`src/rtl/rni_axi_wr_ctl.sv`:
```
// Write-path sequencer for the RNI AXI slave port: queues AW words, caps outstanding writes,
// issues one core request per burst and streams its W beats with a local beat index and last flag.

`ifndef AXI4_AW_WIDTH
`define AXI4_AW_WIDTH 48
`endif
`ifndef AXI4_AWLEN_RANGE
`define AXI4_AWLEN_RANGE 15:8
`endif
`ifndef AXI4_W_WIDTH
`define AXI4_W_WIDTH 37
`endif
`ifndef AXI4_WLAST_RANGE
`define AXI4_WLAST_RANGE 36:36
`endif

module rni_axi_wr_ctl #(
    parameter int AWQ_DEPTH = 4,
    parameter int AWQ_PTR_W = 2,
    parameter int MAX_OS    = 8
) (
    input  logic                      clk,
    input  logic                      rst_n,
    input  logic [`AXI4_AW_WIDTH-1:0] AW_CH_S0,
    input  logic                      AWVALID0,
    output logic                      AWREADY0,
    input  logic [`AXI4_W_WIDTH-1:0]  W_CH_S0,
    input  logic                      WVALID0,
    output logic                      WREADY0,
    output logic                      wr_req_valid_o,
    input  logic                      wr_req_ready_i,
    output logic [`AXI4_AW_WIDTH-1:0] wr_req_aw_o,
    output logic                      wr_dat_valid_o,
    input  logic                      wr_dat_ready_i,
    output logic [`AXI4_W_WIDTH-1:0]  wr_dat_w_o,
    output logic [7:0]                wr_dat_idx_o,
    output logic                      wr_dat_last_o,
    input  logic                      b_done_i,
    output logic [7:0]                os_cnt_o,
    output logic                      err_wlast_o
);

    localparam logic [7:0]         MAX_OS_C = 8'(MAX_OS);
    localparam logic [AWQ_PTR_W:0] DEPTH_C  = (AWQ_PTR_W+1)'(AWQ_DEPTH);
    localparam logic [AWQ_PTR_W:0] CNT_ONE  = {{AWQ_PTR_W{1'b0}}, 1'b1};
    localparam logic [AWQ_PTR_W:0] CNT_ZERO = {(AWQ_PTR_W+1){1'b0}};

    typedef enum logic [1:0] {
        ST_IDLE = 2'd0,
        ST_REQ  = 2'd1,
        ST_DATA = 2'd2
    } state_e;

    state_e                      state_r;
    state_e                      state_s;
    logic [`AXI4_AW_WIDTH-1:0]   mem_r [AWQ_DEPTH];
    logic [AWQ_PTR_W-1:0]        wr_ptr_r;
    logic [AWQ_PTR_W-1:0]        rd_ptr_r;
    logic [AWQ_PTR_W:0]          cnt_r;
    logic [7:0]                  os_cnt_r;
    logic [7:0]                  beat_cnt_r;
    logic                        err_r;
    logic                        rdy_en_r;

    logic                        push_s;
    logic                        pop_s;
    logic                        dat_hs_s;
    logic                        last_s;
    logic                        os_dec_s;
    logic                        beat_clr_s;
    logic                        beat_inc_s;
    logic                        err_set_s;
    logic [`AXI4_AW_WIDTH-1:0]   head_s;

    // Handshake qualifiers; readiness is held off for one cycle after reset release.
    assign AWREADY0 = rdy_en_r && (cnt_r != DEPTH_C) && (os_cnt_r < MAX_OS_C);
    assign push_s   = AWVALID0 && AWREADY0;
    assign head_s   = mem_r[rd_ptr_r];
    assign last_s   = (beat_cnt_r == head_s[`AXI4_AWLEN_RANGE]);
    assign dat_hs_s = (state_r == ST_DATA) && WVALID0 && wr_dat_ready_i;
    assign os_dec_s = b_done_i && (os_cnt_r != 8'd0);

    assign wr_req_aw_o   = (state_r == ST_REQ)  ? head_s     : {`AXI4_AW_WIDTH{1'b0}};
    assign wr_dat_w_o    = (state_r == ST_DATA) ? W_CH_S0    : {`AXI4_W_WIDTH{1'b0}};
    assign wr_dat_idx_o  = (state_r == ST_DATA) ? beat_cnt_r : 8'd0;
    assign wr_dat_last_o = (state_r == ST_DATA) && last_s;
    assign os_cnt_o      = os_cnt_r;
    assign err_wlast_o   = err_r;

    // Next-state and per-state output decode.
    always_comb begin
        state_s        = state_r;
        wr_req_valid_o = 1'b0;
        wr_dat_valid_o = 1'b0;
        WREADY0        = 1'b0;
        pop_s          = 1'b0;
        beat_clr_s     = 1'b0;
        beat_inc_s     = 1'b0;
        err_set_s      = 1'b0;
        case (state_r)
            ST_IDLE: begin
                if (cnt_r != CNT_ZERO) begin
                    state_s = ST_REQ;
                end else begin
                    state_s = ST_IDLE;
                end
            end
            ST_REQ: begin
                wr_req_valid_o = 1'b1;
                if (wr_req_ready_i) begin
                    beat_clr_s = 1'b1;
                    state_s    = ST_DATA;
                end else begin
                    state_s    = ST_REQ;
                end
            end
            ST_DATA: begin
                wr_dat_valid_o = WVALID0;
                WREADY0        = wr_dat_ready_i;
                if (dat_hs_s) begin
                    err_set_s = (W_CH_S0[`AXI4_WLAST_RANGE] != last_s);
                    if (last_s) begin
                        pop_s = 1'b1;
                        // Entry left behind after the pop, counting one pushed this cycle.
                        if ((cnt_r != CNT_ONE) || push_s) begin
                            state_s = ST_REQ;
                        end else begin
                            state_s = ST_IDLE;
                        end
                    end else begin
                        beat_inc_s = 1'b1;
                    end
                end else begin
                    state_s = ST_DATA;
                end
            end
            default: begin
                state_s = ST_IDLE;
            end
        endcase
    end

    // State register and post-reset ready enable.
    always_ff @(posedge clk or negedge rst_n) begin
        if (!rst_n) begin
            state_r  <= ST_IDLE;
            rdy_en_r <= 1'b0;
        end else begin
            state_r  <= state_s;
            rdy_en_r <= 1'b1;
        end
    end

    // AW queue storage and pointers.
    always_ff @(posedge clk or negedge rst_n) begin
        if (!rst_n) begin
            for (int i = 0; i < AWQ_DEPTH; i++) begin
                mem_r[i] <= {`AXI4_AW_WIDTH{1'b0}};
            end
            wr_ptr_r <= {AWQ_PTR_W{1'b0}};
            rd_ptr_r <= {AWQ_PTR_W{1'b0}};
        end else begin
            if (push_s) begin
                mem_r[wr_ptr_r] <= AW_CH_S0;
                wr_ptr_r        <= wr_ptr_r + 1'b1;
            end
            if (pop_s) begin
                rd_ptr_r <= rd_ptr_r + 1'b1;
            end
        end
    end

    // Queue occupancy and outstanding-write counters.
    always_ff @(posedge clk or negedge rst_n) begin
        if (!rst_n) begin
            cnt_r    <= CNT_ZERO;
            os_cnt_r <= 8'd0;
        end else begin
            case ({push_s, pop_s})
                2'b10:   cnt_r <= cnt_r + 1'b1;
                2'b01:   cnt_r <= cnt_r - 1'b1;
                default: cnt_r <= cnt_r;
            endcase
            case ({push_s, os_dec_s})
                2'b10:   os_cnt_r <= os_cnt_r + 8'd1;
                2'b01:   os_cnt_r <= os_cnt_r - 8'd1;
                default: os_cnt_r <= os_cnt_r;
            endcase
        end
    end

    // Beat index within the active burst and sticky WLAST disagreement flag.
    always_ff @(posedge clk or negedge rst_n) begin
        if (!rst_n) begin
            beat_cnt_r <= 8'd0;
            err_r      <= 1'b0;
        end else begin
            if (beat_clr_s) begin
                beat_cnt_r <= 8'd0;
            end else if (beat_inc_s) begin
                beat_cnt_r <= beat_cnt_r + 8'd1;
            end
            if (err_set_s) begin
                err_r <= 1'b1;
            end
        end
    end

endmodule

```
`config.mk`:
```
export PLATFORM = ihp-sg13g2
export DESIGN_NAME = rni_axi_wr_ctl
export DESIGN_NICKNAME = d
export VERILOG_FILES = /design/src/rtl/rni_axi_wr_ctl.sv
export SDC_FILE = /design/constraint.sdc
export NUM_CORES = 1
export LEC_CHECK = 0
export BUFFER_PORTS_ARGS = -buffer_cell sg13g2_buf_4
export CELL_PAD_IN_SITES_DETAIL_PLACEMENT = 2
export CELL_PAD_IN_SITES_GLOBAL_PLACEMENT = 2
export CORE_UTILIZATION = 35
export CTS_BUF_LIST = sg13g2_buf_2 sg13g2_buf_4 sg13g2_buf_8
export DETAILED_ROUTE_END_ITERATION = 8
export GPL_ROUTABILITY_DRIVEN = 0
export HOLD_SLACK_MARGIN = 0.02
export PLACE_DENSITY = 0.79
export SLEW_MARGIN = 30
export SYNTH_ARGS = -nofsm -noshare
export SYNTH_HDL_FRONTEND = slang
export SYNTH_SLANG_ARGS = --single-unit
```
`constraint.sdc`:
```
create_clock -name clk -period 1.9 [get_ports clk]
set_input_delay 0.285 -clock clk [delete_from_list [all_inputs] [get_ports clk]]
set_output_delay 0.285 -clock clk [all_outputs]
set_load 0.1 [all_outputs]
```
`ihp-sg13g2_excerpts/config.mk`:
```
# Excerpt of ihp-sg13g2/config.mk
# The design's config.mk overrides what is set with ?=.
export DONT_USE_CELLS += \
sg13g2_lgcp_1 \
sg13g2_sighold \
sg13g2_slgcp_1 \
sg13g2_dfrbp_2
export IO_PLACER_V ?= Metal2
export IO_PLACER_H ?= Metal3
export MIN_ROUTING_LAYER    ?= Metal2
export MAX_ROUTING_LAYER    ?= Metal5
```
`ihp-sg13g2_excerpts/tech.lef`:
```
# Excerpt of ihp-sg13g2/lef/sg13g2_tech.lef
LAYER Metal1
  TYPE ROUTING ;
  DIRECTION HORIZONTAL ;
  PITCH 0.42 ;
  WIDTH 0.16 ;
END Metal1
LAYER Metal2
  TYPE ROUTING ;
  DIRECTION VERTICAL ;
  PITCH 0.48 ;
  WIDTH 0.20 ;
END Metal2
LAYER Metal3
  TYPE ROUTING ;
  DIRECTION HORIZONTAL ;
  PITCH 0.42 ;
  WIDTH 0.20 ;
END Metal3
LAYER Metal4
  TYPE ROUTING ;
  DIRECTION VERTICAL ;
  PITCH 0.48 ;
  WIDTH 0.20 ;
END Metal4
LAYER Metal5
  TYPE ROUTING ;
  DIRECTION HORIZONTAL ;
  PITCH 0.42 ;
  WIDTH 0.20 ;
END Metal5
# Excerpt of ihp-sg13g2/lef/sg13g2_stdcell.lef
SITE CoreSite
  CLASS CORE ;
  SIZE 0.48 BY 3.78 ;
END CoreSite
```
`ihp-sg13g2_excerpts/setRC.tcl`:
```
# Excerpt of ihp-sg13g2/setRC.tcl
# Resistance in kohm and capacitance in pF, per um of wire. Final timing uses extracted values instead.
set_layer_rc -layer Metal2 -resistance 2.53519E-03 -capacitance 1.69121E-04
set_layer_rc -layer Metal3 -resistance 1.54329E-03 -capacitance 1.82832E-04
set_layer_rc -layer Metal4 -resistance 6.31424E-04 -capacitance 1.66454E-04
set_layer_rc -layer Metal5 -resistance 6.84051E-04 -capacitance 8.57431E-05
set_wire_rc -signal -resistance 2.07259E-03 -capacitance 1.73072E-04
set_wire_rc -clock -resistance 2.48603E-03 -capacitance 1.44812E-04
```
`ihp-sg13g2_excerpts/cells.lib`:
```
/* An excerpt, not the whole library; the values are those that the flow read. It holds, for a
   selection of cell families, the type with the most total area after synthesis of the first run.
   Some cells of the worst setup path after layout of the first run are included. Some of that
   path's arcs have their delay table, in full. Where several tables fit an arc's edges, the slowest
   sets its delay; tables that set no delay on this path are left out. The other tables are samples,
   cut to their first index points. Other cells, attributes and tables are omitted. */
/* ihp-sg13g2/lib/sg13g2_stdcell_typ_1p20V_25C.lib */
library (sg13g2_stdcell_typ_1p20V_25C) {
  delay_model : table_lookup;
  capacitive_load_unit (1,pf);
  leakage_power_unit : "1pW";
  time_unit : "1ns";
  voltage_unit : "1V";
  nom_temperature : 25;
  nom_voltage : 1.2;
  operating_conditions (sg13g2_stdcell_typ_1p20V_25C) {
    process : 1;
    temperature : 25;
    voltage : 1.2;
  }
  power_lut_template (POWER_7x7ds1) {
    variable_1 : input_transition_time;
    variable_2 : total_output_net_capacitance;
  }
  lu_table_template (TIMING_DELAY_7x7ds1) {
    variable_1 : input_net_transition;
    variable_2 : total_output_net_capacitance;
  }
  power_lut_template (passive_POWER_7x1ds1) {
    variable_1 : input_transition_time;
  }
  cell (sg13g2_and2_1) {
    area : 9.072;
    cell_leakage_power : 137.61;
    pin (X) {
      direction : "output";
      function : "(A*B)";
      max_capacitance : 0.3;
    }
    pin (A) {
      direction : "input";
      capacitance : 0.00254256;
    }
    pin (B) {
      direction : "input";
      capacitance : 0.00253612;
    }
  }
  cell (sg13g2_buf_1) {
    area : 7.2576;
    cell_leakage_power : 110.317;
    pin (X) {
      direction : "output";
      function : "A";
      max_capacitance : 0.3;
    }
    pin (A) {
      direction : "input";
      capacitance : 0.00226339;
    }
  }
  cell (sg13g2_dfrbpq_1) {
    area : 48.9888;
    cell_leakage_power : 510.516;
    pin (Q) {
      direction : "output";
      function : "IQ";
      max_capacitance : 0.3;
    }
    pin (CLK) {
      direction : "input";
      capacitance : 0.00276968;
      internal_power () {
        rise_power (passive_POWER_7x1ds1) {
          index_1 ("0.0186, 0.0966");
          values ( \
            "0.0110468, 0.0106605" \
          );
        }
      }
    }
    pin (D) {
      direction : "input";
      capacitance : 0.00141962;
    }
    pin (RESET_B) {
      direction : "input";
      capacitance : 0.00508666;
    }
    ff (IQ,IQN) {
      clear : "RESET_B'";
      clocked_on : "CLK";
      next_state : "D";
    }
  }
  cell (sg13g2_mux2_1) {
    area : 18.144;
    cell_leakage_power : 246.339;
    pin (X) {
      direction : "output";
      function : "(!S*A0)+(S*A1)";
      max_capacitance : 0.3;
      internal_power () {
        related_pin : "S";
        rise_power (POWER_7x7ds1) {
          index_1 ("0.0186, 0.0966, 0.174");
          index_2 ("0.001, 0.0234, 0.039");
          values ( \
            "0.00907677, 0.00945737, 0.00948487", \
            "0.00898543, 0.00934673, 0.00940513", \
            "0.00895423, 0.00924473, 0.00930633" \
          );
        }
      }
    }
    pin (A0) {
      direction : "input";
      capacitance : 0.00278055;
    }
    pin (A1) {
      direction : "input";
      capacitance : 0.00288461;
    }
    pin (S) {
      direction : "input";
      capacitance : 0.00505031;
    }
  }
  cell (sg13g2_mux4_1) {
    area : 38.1024;
    pin (X) {
      direction : "output";
      function : "(A0*(!S0*!S1))+(A1*(S0*!S1))+(A2*(!S0*S1))+(A3*(S0*S1))";
      max_capacitance : 0.3;
      timing () {
        related_pin : "S0";
        timing_sense : negative_unate;
        timing_type : combinational;
        when : "(A2 * !A3 * S1)";
        cell_fall (TIMING_DELAY_7x7ds1) {
          index_1 ("0.0186, 0.0966, 0.174, 0.3294, 0.6408, 1.263, 2.5074");
          index_2 ("0.001, 0.0234, 0.039, 0.0648, 0.108, 0.18, 0.3");
          values ( \
            "0.194835, 0.275779, 0.316005, 0.376246, 0.473544, 0.633285, 0.898353", \
            "0.234428, 0.315231, 0.355565, 0.416041, 0.513167, 0.672991, 0.938279", \
            "0.259685, 0.3404, 0.380296, 0.440952, 0.538142, 0.697789, 0.963171", \
            "0.296848, 0.377372, 0.417106, 0.477745, 0.574825, 0.734406, 0.999884", \
            "0.352369, 0.433161, 0.472763, 0.533236, 0.630368, 0.789764, 1.05485", \
            "0.432988, 0.514317, 0.554269, 0.61458, 0.711835, 0.871289, 1.13639", \
            "0.545097, 0.628162, 0.66899, 0.729649, 0.827378, 0.987331, 1.25271" \
          );
        }
      }
    }
    pin (A0) {
      direction : "input";
      capacitance : 0.0027824;
    }
    pin (A1) {
      direction : "input";
      capacitance : 0.00275974;
    }
    pin (A2) {
      direction : "input";
      capacitance : 0.00278105;
    }
    pin (A3) {
      direction : "input";
      capacitance : 0.00284281;
    }
    pin (S0) {
      direction : "input";
      capacitance : 0.00824878;
    }
    pin (S1) {
      direction : "input";
      capacitance : 0.00501805;
    }
  }
  cell (sg13g2_nor2_2) {
    area : 10.8864;
    pin (Y) {
      direction : "output";
      function : "!(A+B)";
      max_capacitance : 0.3;
      timing () {
        related_pin : "B";
        timing_sense : negative_unate;
        timing_type : combinational;
        cell_rise (TIMING_DELAY_7x7ds1) {
          index_1 ("0.0186, 0.0966, 0.174, 0.3294, 0.6408, 1.263, 2.5074");
          index_2 ("0.001, 0.0234, 0.039, 0.0648, 0.108, 0.18, 0.3");
          values ( \
            "0.0310609, 0.0993172, 0.144975, 0.219761, 0.344584, 0.552478, 0.899323", \
            "0.0515849, 0.133242, 0.179925, 0.255235, 0.380412, 0.588677, 0.935714", \
            "0.062146, 0.161613, 0.212425, 0.289809, 0.415365, 0.623506, 0.970105", \
            "0.0767924, 0.204997, 0.266687, 0.354271, 0.486423, 0.696637, 1.04305", \
            "0.0960221, 0.26652, 0.346924, 0.456857, 0.612191, 0.839146, 1.19266", \
            "0.121341, 0.34647, 0.454533, 0.599503, 0.797765, 1.07213, 1.46405", \
            "0.153764, 0.45101, 0.594452, 0.790402, 1.05603, 1.41106, 1.90204" \
          );
        }
      }
    }
    pin (A) {
      direction : "input";
      capacitance : 0.00580332;
    }
    pin (B) {
      direction : "input";
      capacitance : 0.00560432;
    }
  }
  cell (sg13g2_or2_2) {
    area : 10.8864;
    pin (X) {
      direction : "output";
      function : "(A+B)";
      max_capacitance : 0.6;
      timing () {
        related_pin : "A";
        timing_sense : positive_unate;
        timing_type : combinational;
        cell_fall (TIMING_DELAY_7x7ds1) {
          index_1 ("0.0186, 0.0966, 0.174, 0.3294, 0.6408, 1.263, 2.5074");
          index_2 ("0.001, 0.0468, 0.078, 0.1296, 0.216, 0.36, 0.6");
          values ( \
            "0.120569, 0.199018, 0.236608, 0.295678, 0.392412, 0.552065, 0.817967", \
            "0.151225, 0.230196, 0.268125, 0.327146, 0.423749, 0.583564, 0.849459", \
            "0.174911, 0.254961, 0.293035, 0.352274, 0.448916, 0.608921, 0.875103", \
            "0.212216, 0.295897, 0.334406, 0.393909, 0.490658, 0.650561, 0.916336", \
            "0.266902, 0.357146, 0.396738, 0.457039, 0.553795, 0.713829, 0.97956", \
            "0.340435, 0.4432, 0.485506, 0.547161, 0.643461, 0.802925, 1.06844", \
            "0.437949, 0.558947, 0.605648, 0.670843, 0.770231, 0.931074, 1.19526" \
          );
        }
      }
    }
    pin (A) {
      direction : "input";
      capacitance : 0.00245609;
    }
    pin (B) {
      direction : "input";
      capacitance : 0.00228363;
    }
  }
  cell (sg13g2_xnor2_1) {
    area : 14.5152;
    cell_leakage_power : 194.767;
    pin (Y) {
      direction : "output";
      function : "!(A^B)";
      max_capacitance : 0.3;
    }
    pin (A) {
      direction : "input";
      capacitance : 0.00562179;
    }
    pin (B) {
      direction : "input";
      capacitance : 0.00508831;
    }
  }
}
```
Use of the excerpt's cells after synthesis of the first run
instances and area
  cell type         count  area (um2)
  dfrbpq_1          219    10728.5
  mux2_1            195    3538.1
  mux4_1            48     1828.9
  and2_1            99     898.1
  buf_1             42     304.8
  xnor2_1           21     304.8
  nor2_2            1      10.9
  other types (24)  119    1206.4
  all cells         744    18820.6

Slew, load and delay along the final worst setup path of the first run
With extracted wires. A load is pins plus wire; the timer also models wire resistance, so a delay can differ from the table's value at that load.

start of the path
  kind = register -> output
  clock arrival at the launching flip-flop = 0.2617 ns

arcs
  cell type  pins      transitions   wire delay to the input (ns)  input slew (ns)  load capacitance (pF)  arc delay (ns)
  dfrbpq_2   CLK to Q  rise to rise  0.0000                        0.0312           0.0138                 0.1936
  buf_8      A to X    rise to rise  0.0001                        0.0415           0.0802                 0.0971
  mux4_1     S0 to X   rise to fall  0.0022                        0.0523           0.0184                 0.2744
  xnor2_1    B to Y    fall to rise  0.0003                        0.0877           0.0040                 0.0912
  nand4_1    C to Y    rise to fall  0.0000                        0.0737           0.0032                 0.1147
  buf_2      A to X    fall to fall  0.0000                        0.0814           0.0168                 0.1117
  or2_2      A to X    fall to fall  0.0004                        0.0391           0.0134                 0.1498
  nor2_2     B to Y    fall to rise  0.0001                        0.0486           0.0108                 0.0709
  buf_8      A to X    rise to rise  0.0001                        0.0772           0.1079                 0.1245

end of the path
  arrival time = 1.4963 ns
  data required time = 1.6150 ns
  slack = 0.1187 ns

==> results of run 1 <==
==> final cells by class <==
type | count | area [um^2]
multi-input combinational | 457 | 7500
clock inverter | 3 | 20.0
tie | 1 | 7.26
sequential | 219 | 10700
clock buffer | 33 | 778
fill | 3126 | 29400
timing repair buffer | 330 | 4010
inverter | 8 | 43.5
==> cell usage in the layout, fill, tap and decap left out, types with 6 or more instances in the layout <==
master and n:
dfrbpq_1 218, buf_4 204, mux2_1 195, and2_1 99, buf_1 91, mux4_1 48
buf_8 38, buf_2 30, xnor2_1 21, o21ai_1 14, nor2_1 13, inv_1 9
nand2_1 9, nand2b_1 6, a21oi_1 6
==> layer usage <==
layer / share of wire / global-route usage
Metal5: 0 / 0
Metal4: 0.0028 / 0
Metal3: 0.51 / 0.130
Metal2: 0.49 / 0.159
==> kinds of logic after synthesis <==
group           Yosys count
simple gates            164
buf+inv                  67
compound gates           25
flops                   219
other cells               1
xor+xnor                 25
mux                     243
==> Yosys cell counts (all sizes together) <==
cell type | n | area (um^2)
xor2 | 4 | 58.1
nand2b | 6 | 54.4
mux2 | 195 | 3540
a21o | 1 | 12.7
a21oi | 6 | 54.4
mux4 | 48 | 1830
or2 | 4 | 36.3
or3 | 4 | 50.8
nor4 | 4 | 43.5
buf | 59 | 552
dfrbpq | 219 | 10700
nor2 | 15 | 112
nand4 | 4 | 43.5
nor3 | 7 | 85.3
tiehi | 1 | 7.26
nand3b | 2 | 25.4
and2 | 99 | 898
xnor2 | 21 | 305
nand2 | 9 | 65.3
nor2b | 4 | 36.3
o21ai | 14 | 127
or4 | 3 | 43.5
nand3 | 3 | 27.2
a22oi | 4 | 43.4
inv | 8 | 43.5
==> metrics by stage <==
stage               cell area [um^2]  instances  power, mW  setup TNS (ns)  utilization
CTS                            23000       1048       18.2               0        0.439
global placement               22200       1006       15.6               0        0.422
global route                   23100       1051       18.8        -0.00149        0.440
floorplan                      18800        744       13.9               0            -
detailed placement             22200       1006       15.7               0        0.422
finish                         23100       1051       18.1               0        0.440
==> what timing repair did <==
| item | in CTS | in global routing |
|---|---|---|
| setup buffers | 6 | 3 |
| resized for setup | 11 | 11 |
| hold endpoints to repair | 0 | 0 |
| pin swaps | 4 | 3 |
| setup endpoints to repair | 30 | 29 |
==> worst min path at each step <==
stage	to	cells past startpoint
detailed placement	err_wlast_o	1
global route	state_r[1]	3
CTS	state_r[1]	3
global placement	err_wlast_o	1
floorplan	mem_r[100]	1
finish	state_r[1]	3
==> worst max-delay path, stage by stage (launching register included) <==
cell,delay [ns]
dfrbpq_2,0.19
buf_8,0.10
mux4_1,0.27
xnor2_1,0.09
nand4_1,0.11
buf_2,0.11
or2_2,0.15
nor2_2,0.07
buf_8,0.12
==> power by group <==
group / switching (mW) / internal, mW
Clock: 1.13 / 1.29
Sequential: 0.667 / 8.50
Combinational: 3.68 / 2.82
==> state kept, by name (all words and copies together), names as in the netlist <==
register,count
mem_r,192
beat_cnt_r,8
os_cnt_o,8
cnt_r,3
rd_ptr_r,2
state_r,2
wr_ptr_r,2
err_wlast_o,1
rdy_en_r,1
==> flow_metrics.py, run 1 <==
metrics = {
    "cells_and_area": {
        "drive_above_1_share": 0.267,
        "n_antenna_cell": 0,
        "area_growth_syn_to_layout_pct": 22.7,
        "nets": 1142,
    },
    "setup_path": {
        "r2r_slack_ns": 0.15,
        "cp-endpoint": "wr_dat_last_o",
        "cp-start-kind": "flop",
        "rr_endpoint": "rd_ptr_r[1]",
        "endpoint_kind": "output pin",
        "worst_ep_required_time_ns": 1.62,
        "crit_start": "rd_ptr_r[0]",
        "r2r_start": "rd_ptr_r[0]",
        "arrival_ns": 1.50,
        "cp_max_fo": 7,
        "critPathKind": "flop to output pin",
        "r2r_cells": 11,
    },
    "floorplanning": {
        "taps": 0,
        "initial_utilization": 0.359,
        "core_area_mm2": 0.0525,
        "num_io_pins": 199,
        "rows": 60,
        "die-width_um": 267,
        "fp.dieH_um": 267,
        "dieArea_mm2": 0.0712,
    },
    "status": {
        "outcome": "complete, no violations",
    },
    "routing": {
        "routedWlPerCell_um": 37.7,
        "metal4_length_um": 111,
        "firstDrtPassIters": 4,
        "drcViolationCount": 0,
        "wl_metal2_um": 19400,
        "drt_iter0_markers": 275,
        "vias_per_cell": 6.38,
        "routed-wl-metal3_um": 20100,
        "drt_wl_total_um": 39600,
        "ant_nets": 0,
        "vias": 6707,
    },
    "synth": {
        "yosysSeqAreaShare": 0.570,
        "ys.warnings.count": 1,
        "ys_types": 31,
        "synth_compound_area_frac": 0.0126,
        "syn_avg_cell_area_um2": 25.3,
        "syn_inst": 744,
        "ys_ff_latch": 219,
        "synth_comb_area_leader": "multiplexers",
        "synth_xor_area_frac": 0.0193,
        "synth_mux_area_frac": 0.285,
        "synthSimpleGateAreaFrac": 0.0809,
        "syn_area_mm2": 0.0188,
        "syn_nets": 836,
    },
    "power_and_ir_drop": {
        "p_leak_nw": 1990,
        "max-vdd-ir-drop_uv": 7160,
        "power_density_mw_per_mm2": 783,
    },
    "timing": {
        "setup_violations": 0,
        "max_freq_mhz": 561,
        "drv_fanout": 0,
        "clock_skew_ns": 0.00560,
        "setup_ws_ns": 0.119,
        "slew_violations": 0,
        "period_share": 0.938,
        "finalHoldViolCount": 0,
        "worst_hold_slack_ns": 0.205,
        "slew-limit-headroom": 0.881,
        "worst_pin_slew_ns": 0.298,
        "period_minus_slack_ns": 1.78,
    },
    "place": {
        "post-place-ws_ns": 0.0406,
        "dp_hpwl_um": 31300,
        "port_buffers": 198,
    },
    "min_path": {
        "min_from": "wr_req_ready_i",
        "hold_path.class": "input pin to flop",
    },
    "cts": {
        "clock_latency_ns": 0.27,
        "cts_root_buf": "buf_8",
        "clk_path_buf_depth": 3,
        "cts_buffers": 33,
        "cts_tree": "done",
        "clk_pin_slew_ns": 0.04,
        "htreeDepth": 2,
        "cts_hold_buf": 0,
        "clock_sinks": 219,
    },
    "grt": {
        "grt_max_degree": 9,
        "antenna_found_initial": 0,
        "gr-usage-all-layers": 0.0715,
        "grt_pass1_vias": 7757,
        "grt_pass1_wl_um": 59900,
        "grt_overflow": 0,
    },
    "flow_run": {
        "maxCapViolCount": 0,
    },
}
Note: power is estimated with default switching activity, not from simulation.
==> run 2: changes to the inputs <==
- CORE_MARGIN: not set -> 25
- clock period: 1.9 -> 2.23 ns (I/O delays scaled with it)
==> run 2 against run 1 <==
Power shrank 15%; register-to-register slack gained 0.33 ns; non-clock buffer count shrank 11; highest routed layer unchanged.
==> flow_metrics.py, run 2 (synthesis gave the netlist of run 1 again) <==
metrics = {
    "status": {
        "outcome": "complete, no violations",
    },
    "routing": {
        "ant_nets": 0,
        "firstDrtPassIters": 4,
        "vias_per_cell": 6.38,
        "routedWlPerCell_um": 40.1,
        "drcViolationCount": 0,
        "vias": 6640,
        "drt_wl_total_um": 41700,
        "drt_iter0_markers": 171,
    },
    "cells_and_area": {
        "fillCellCount": 3121,
        "drive_above_1_share": 0.248,
        "area_growth_syn_to_layout_pct": 22.1,
        "n_antenna_cell": 0,
        "seqCellArea_mm2": 0.0107,
        "layout_commonest_cell": "dfrbpq_1",
        "nets": 1131,
        "largest_reg_flops": 192,
        "mostFrequentLayoutCells": "dfrbpq_1, buf_4, mux2_1, buf_1, and2_1",
        "multiInputGateArea_mm2": 0.00749,
        "final_cells": 1040,
        "regMostFlops": "mem_r",
    },
    "timing": {
        "max_freq_mhz": 485,
        "period_share": 0.925,
        "slew_violations": 0,
        "period_minus_slack_ns": 2.06,
        "setup_tns_ns": 0,
        "finalHoldViolCount": 0,
        "slew-limit-headroom": 0.864,
        "grt_setup_unrepaired": "no",
        "setup_violations": 0,
        "clock_skew_ns": 0.00828,
        "worst_pin_slew_ns": 0.341,
        "drv_fanout": 0,
    },
    "setup_path": {
        "critical_path_buf_inv_count": 2,
        "path_depth": 7,
        "critPathKind": "flop to output pin",
        "r2r_cells": 8,
        "worst_ep_required_time_ns": 1.90,
        "cp_max_fo": 8,
        "cpPeakStageDelay_ns": 0.26,
        "arrival_ns": 1.73,
        "path_cells": "buf_8 > mux4_1 > xnor2_1 > nand4_1 > or2_2 > nor2_1 > buf_8",
        "crit_family": "simple AND/OR/NAND/NOR gates",
        "path_common_cell": "buf_8",
        "crit_slowest_cell": "dfrbpq_1",
        "cp-start-kind": "flop",
        "endpoint_kind": "output pin",
    },
    "cts": {
        "cts_hold_buf": 0,
        "clk_path_buf_depth": 3,
        "clk_pin_slew_ns": 0.03,
        "cts_buffers": 33,
        "clock_sinks": 219,
        "clock_latency_ns": 0.27,
        "cts_tree": "done",
        "htreeDepth": 2,
        "cts_root_buf": "buf_8",
    },
    "floorplanning": {
        "core_area_mm2": 0.0525,
        "die-width_um": 282,
        "num_io_pins": 199,
        "initial_utilization": 0.359,
        "taps": 0,
        "dieArea_mm2": 0.0795,
        "rows": 60,
        "fp.dieH_um": 282,
    },
    "power_and_ir_drop": {
        "p_leak_nw": 2000,
        "max-vdd-ir-drop_uv": 16800,
        "power_density_mw_per_mm2": 669,
    },
    "min_path": {
        "whs_path_depth": 3,
        "hold_path.class": "input pin to flop",
    },
    "flow_run": {
        "maxCapViolCount": 0,
    },
    "place": {
        "dp.cells": 1001,
        "port_buffers": 198,
        "dp_hpwl_um": 33600,
    },
    "grt": {
        "grt_pass1_wl_um": 62600,
        "grt_overflow": 0,
        "antenna_found_initial": 0,
        "gr-usage-all-layers": 0.0676,
        "grt_pass1_vias": 7733,
        "grt_max_degree": 9,
    },
}
==> run 2: power breakdown <==
group          internal [mW]  switching [mW]
clock network           1.13           0.950
logic                   2.34            3.11
registers               7.24           0.594
total                   10.7            4.66
==> run 2: worst paths after layout <==
path / slack [ns] / from / end
max in group asynchronous: 1.21 / rst_n / mem_r[59]
max: 0.17 / rd_ptr_r[0] / wr_dat_last_o
min in group asynchronous: 0.38 / rst_n / mem_r[2]
min: 0.26 / wr_req_ready_i / state_r[1]
min reg2reg: 0.28 / err_wlast_o / err_wlast_o
max reg2reg: 0.48 / os_cnt_o[4] / mem_r[187]
==> run 2: through the flow <==
| step | worst slack [ns] | utilization | total power [mW] | hold WS, ns | instance area (um^2) |
|---|---|---|---|---|---|
| floorplan | 0.160 | - | 11.8 | 0.299 | 18800 |
| global placement | 0.358 | 0.422 | 13.3 | 0.277 | 22100 |
| detailed placement | 0.307 | 0.422 | 13.4 | 0.279 | 22100 |
| CTS | 0.00468 | 0.437 | 15.5 | 0.233 | 22900 |
| global route | 0.00174 | 0.438 | 16.0 | 0.232 | 23000 |
| finish | 0.167 | 0.438 | 15.4 | 0.259 | 23000 |
==> run 2: final cells by class <==
| type | count | area share |
|---|---|---|
| Timing Repair Buffer | 319 | 0.170 |
| Sequential cell | 219 | 0.467 |
| Clock inverter | 2 | 0.000474 |
| Clock buffer | 34 | 0.0349 |
| Tie cell | 1 | 0.000316 |
| Multi-Input combinational cell | 457 | 0.326 |
| Inverter | 8 | 0.00189 |
==> run 2: repair_timing <==
action | in CTS | in global routing
resized for setup | 0 | 7
setup buffers | 0 | 3
setup endpoints to repair | 0 | 12
==> run 2: worst reg2reg max path, delay by kind of cell (launching register included) <==
kind / cells / stage delay, ns
and+or+nand+nor: 4 / 0.77
buffers and inverters: 3 / 0.46
DFF: 1 / 0.21
muxes: 1 / 0.18
==> run 2: per-layer routing <==
layer / global-route usage / vias to the layer above / wire length [um]
Metal1: - / 3469 / -
Metal2: 0.152 / 3151 / 20700
Metal3: 0.121 / 20 / 20700
Metal4: 0 / 0 / 260
Metal5: 0 / - / 0
==> run 3: changes to the inputs <==
- CELL_PAD_IN_SITES_DETAIL_PLACEMENT: 2 -> not set
- CELL_PAD_IN_SITES_GLOBAL_PLACEMENT: 2 -> not set
- PLACE_DENSITY: 0.79 -> 0.63
==> run 3 against run 2 <==
Sequential cell count unchanged; sequential share of layout area up 0.22 points; hold slack got worse by 0.00084 ns; largest cell class unchanged; combinational power fell by 0.7%; first-iteration DRC count up 37%.
==> flow_metrics.py, run 3 (synthesis gave the netlist of run 1 again) <==
metrics = {
    "status": {
        "outcome": "complete, no violations",
    },
    "cts": {
        "clk_pin_slew_ns": 0.03,
        "cts_root_buf": "buf_8",
        "cts_setup_buffers": 0,
        "clock_latency_ns": 0.27,
        "cts_tree": "done",
        "cts_hold_buf": 0,
        "htreeDepth": 2,
        "clk_path_buf_depth": 3,
        "clock_sinks": 219,
        "cts_buffers": 33,
    },
    "setup_path": {
        "worst_ep_required_time_ns": 1.90,
        "critPathKind": "flop to output pin",
        "r2r_cells": 9,
        "endpoint_kind": "output pin",
        "rr_endpoint": "mem_r[97]",
        "arrival_ns": 1.71,
        "cp_max_fo": 8,
        "r2r_slack_ns": 0.41,
        "cp-start-kind": "flop",
        "r2r_start": "os_cnt_o[4]",
    },
    "routing": {
        "drt_iter0_markers": 234,
        "drcViolationCount": 0,
        "ant_nets": 0,
        "firstDrtPassIters": 4,
        "routedWlPerCell_um": 36.7,
        "vias": 6433,
        "vias_per_cell": 6.25,
        "drt_wl_total_um": 37800,
    },
    "cells_and_area": {
        "final_cells": 1030,
        "drive_above_1_share": 0.249,
        "nets": 1122,
        "mostFrequentLayoutCells": "dfrbpq_1, buf_4, mux2_1, and2_1, buf_1",
        "multiInputGateArea_mm2": 0.00749,
        "layout_commonest_cell": "dfrbpq_1",
        "regMostFlops": "mem_r",
        "area_growth_syn_to_layout_pct": 21.6,
        "seqCellArea_mm2": 0.0107,
        "fillCellCount": 2959,
        "n_antenna_cell": 0,
        "largest_reg_flops": 192,
    },
    "place": {
        "post-place-ws_ns": 0.311,
        "dp_hpwl_um": 29700,
        "dp.cells": 995,
        "port_buffers": 198,
    },
    "timing": {
        "drv_fanout": 0,
        "setup_tns_ns": 0,
        "clock_skew_ns": 0.0131,
        "max_freq_mhz": 488,
        "grt_setup_unrepaired": "no",
        "period_minus_slack_ns": 2.05,
        "worst_hold_slack_ns": 0.258,
        "slew_violations": 0,
        "setup_violations": 0,
        "setup_ws_ns": 0.182,
        "period_share": 0.919,
        "slew-limit-headroom": 0.827,
        "finalHoldViolCount": 0,
        "worst_pin_slew_ns": 0.433,
    },
    "floorplanning": {
        "taps": 0,
        "dieArea_mm2": 0.0795,
        "num_io_pins": 199,
        "die-width_um": 282,
        "rows": 60,
        "fp.dieH_um": 282,
        "initial_utilization": 0.359,
        "core_area_mm2": 0.0525,
    },
    "grt": {
        "gr-usage-all-layers": 0.0611,
        "grt_overflow": 0,
        "grt_pass1_wl_um": 56700,
        "antenna_found_initial": 0,
        "grt_pass1_vias": 7381,
        "grt_max_degree": 9,
    },
    "flow_run": {
        "maxCapViolCount": 0,
    },
    "power_and_ir_drop": {
        "max-vdd-ir-drop_uv": 11100,
        "power_density_mw_per_mm2": 668,
        "p_leak_nw": 2030,
        "power_mw": 15.3,
    },
    "min_path": {
        "hold_path.class": "input pin to flop",
        "whs_path_depth": 3,
        "hold_end": "state_r[1]",
        "min_from": "wr_req_ready_i",
    },
}
-- run 3: cell count changes in the layout (fill, tap and decap cells not counted), sizes merged --
| cell | change |
|---|---|
| inv | -1 |
| buf | -9 |
-- run 3: layout make-up --
| type | instances | share of cell area |
|---|---|---|
| Sequential cell | 219 | 0.469 |
| Timing Repair Buffer | 310 | 0.166 |
| Multi-Input combinational cell | 457 | 0.327 |
| Tie cell | 1 | 0.000317 |
| Clock buffer | 34 | 0.0351 |
| Inverter | 8 | 0.00190 |
| Clock inverter | 1 | 0.000317 |
-- run 3: layer usage --
| layer | wire [um] | up-vias | global-route usage |
|---|---|---|---|
| Metal1 | - | 3443 | - |
| Metal2 | 18200 | 2977 | 0.131 |
| Metal3 | 19500 | 13 | 0.114 |
| Metal4 | 32 | 0 | 0 |
| Metal5 | 0 | - | 0 |
-- run 3: timing repair --
action | 4_1_cts | 5_1_grt
endpoints found under the setup margin | 2 | 8
endpoints found under the hold margin | 0 | 0
gates resized for setup | 1 | 1
-- run 3: stage by stage --
step,util,instance area [um^2]
floorplan,-,18800
global placement,0.421,22100
detailed placement,0.421,22100
CTS,0.436,22900
global route,0.436,22900
finish,0.436,22900
-- run 3: critical path: stages (launching register included) --
cell and delay [ns]:
dfrbpq_1 0.24, buf_2 0.19, buf_1 0.29, buf_1 0.30
mux4_1 0.20, and2_1 0.09, buf_4 0.13
-- run 3: power by group --
part	total (mW)	internal, mW	switching, mW
combinational	5.42	2.34	3.08
clock	2.07	1.13	0.941
sequential	7.79	7.24	0.544
-- run 3: how the worst max path moves through the flow --
stage	from	endpoint
floorplan	rd_ptr_r[0]	wr_dat_last_o
global placement	rd_ptr_r[0]	wr_req_aw_o[2]
detailed placement	rd_ptr_r[0]	wr_req_aw_o[4]
CTS	rd_ptr_r[0]	wr_req_aw_o[24]
global route	rd_ptr_r[1]	wr_req_aw_o[35]
finish	rd_ptr_r[1]	wr_req_aw_o[34]
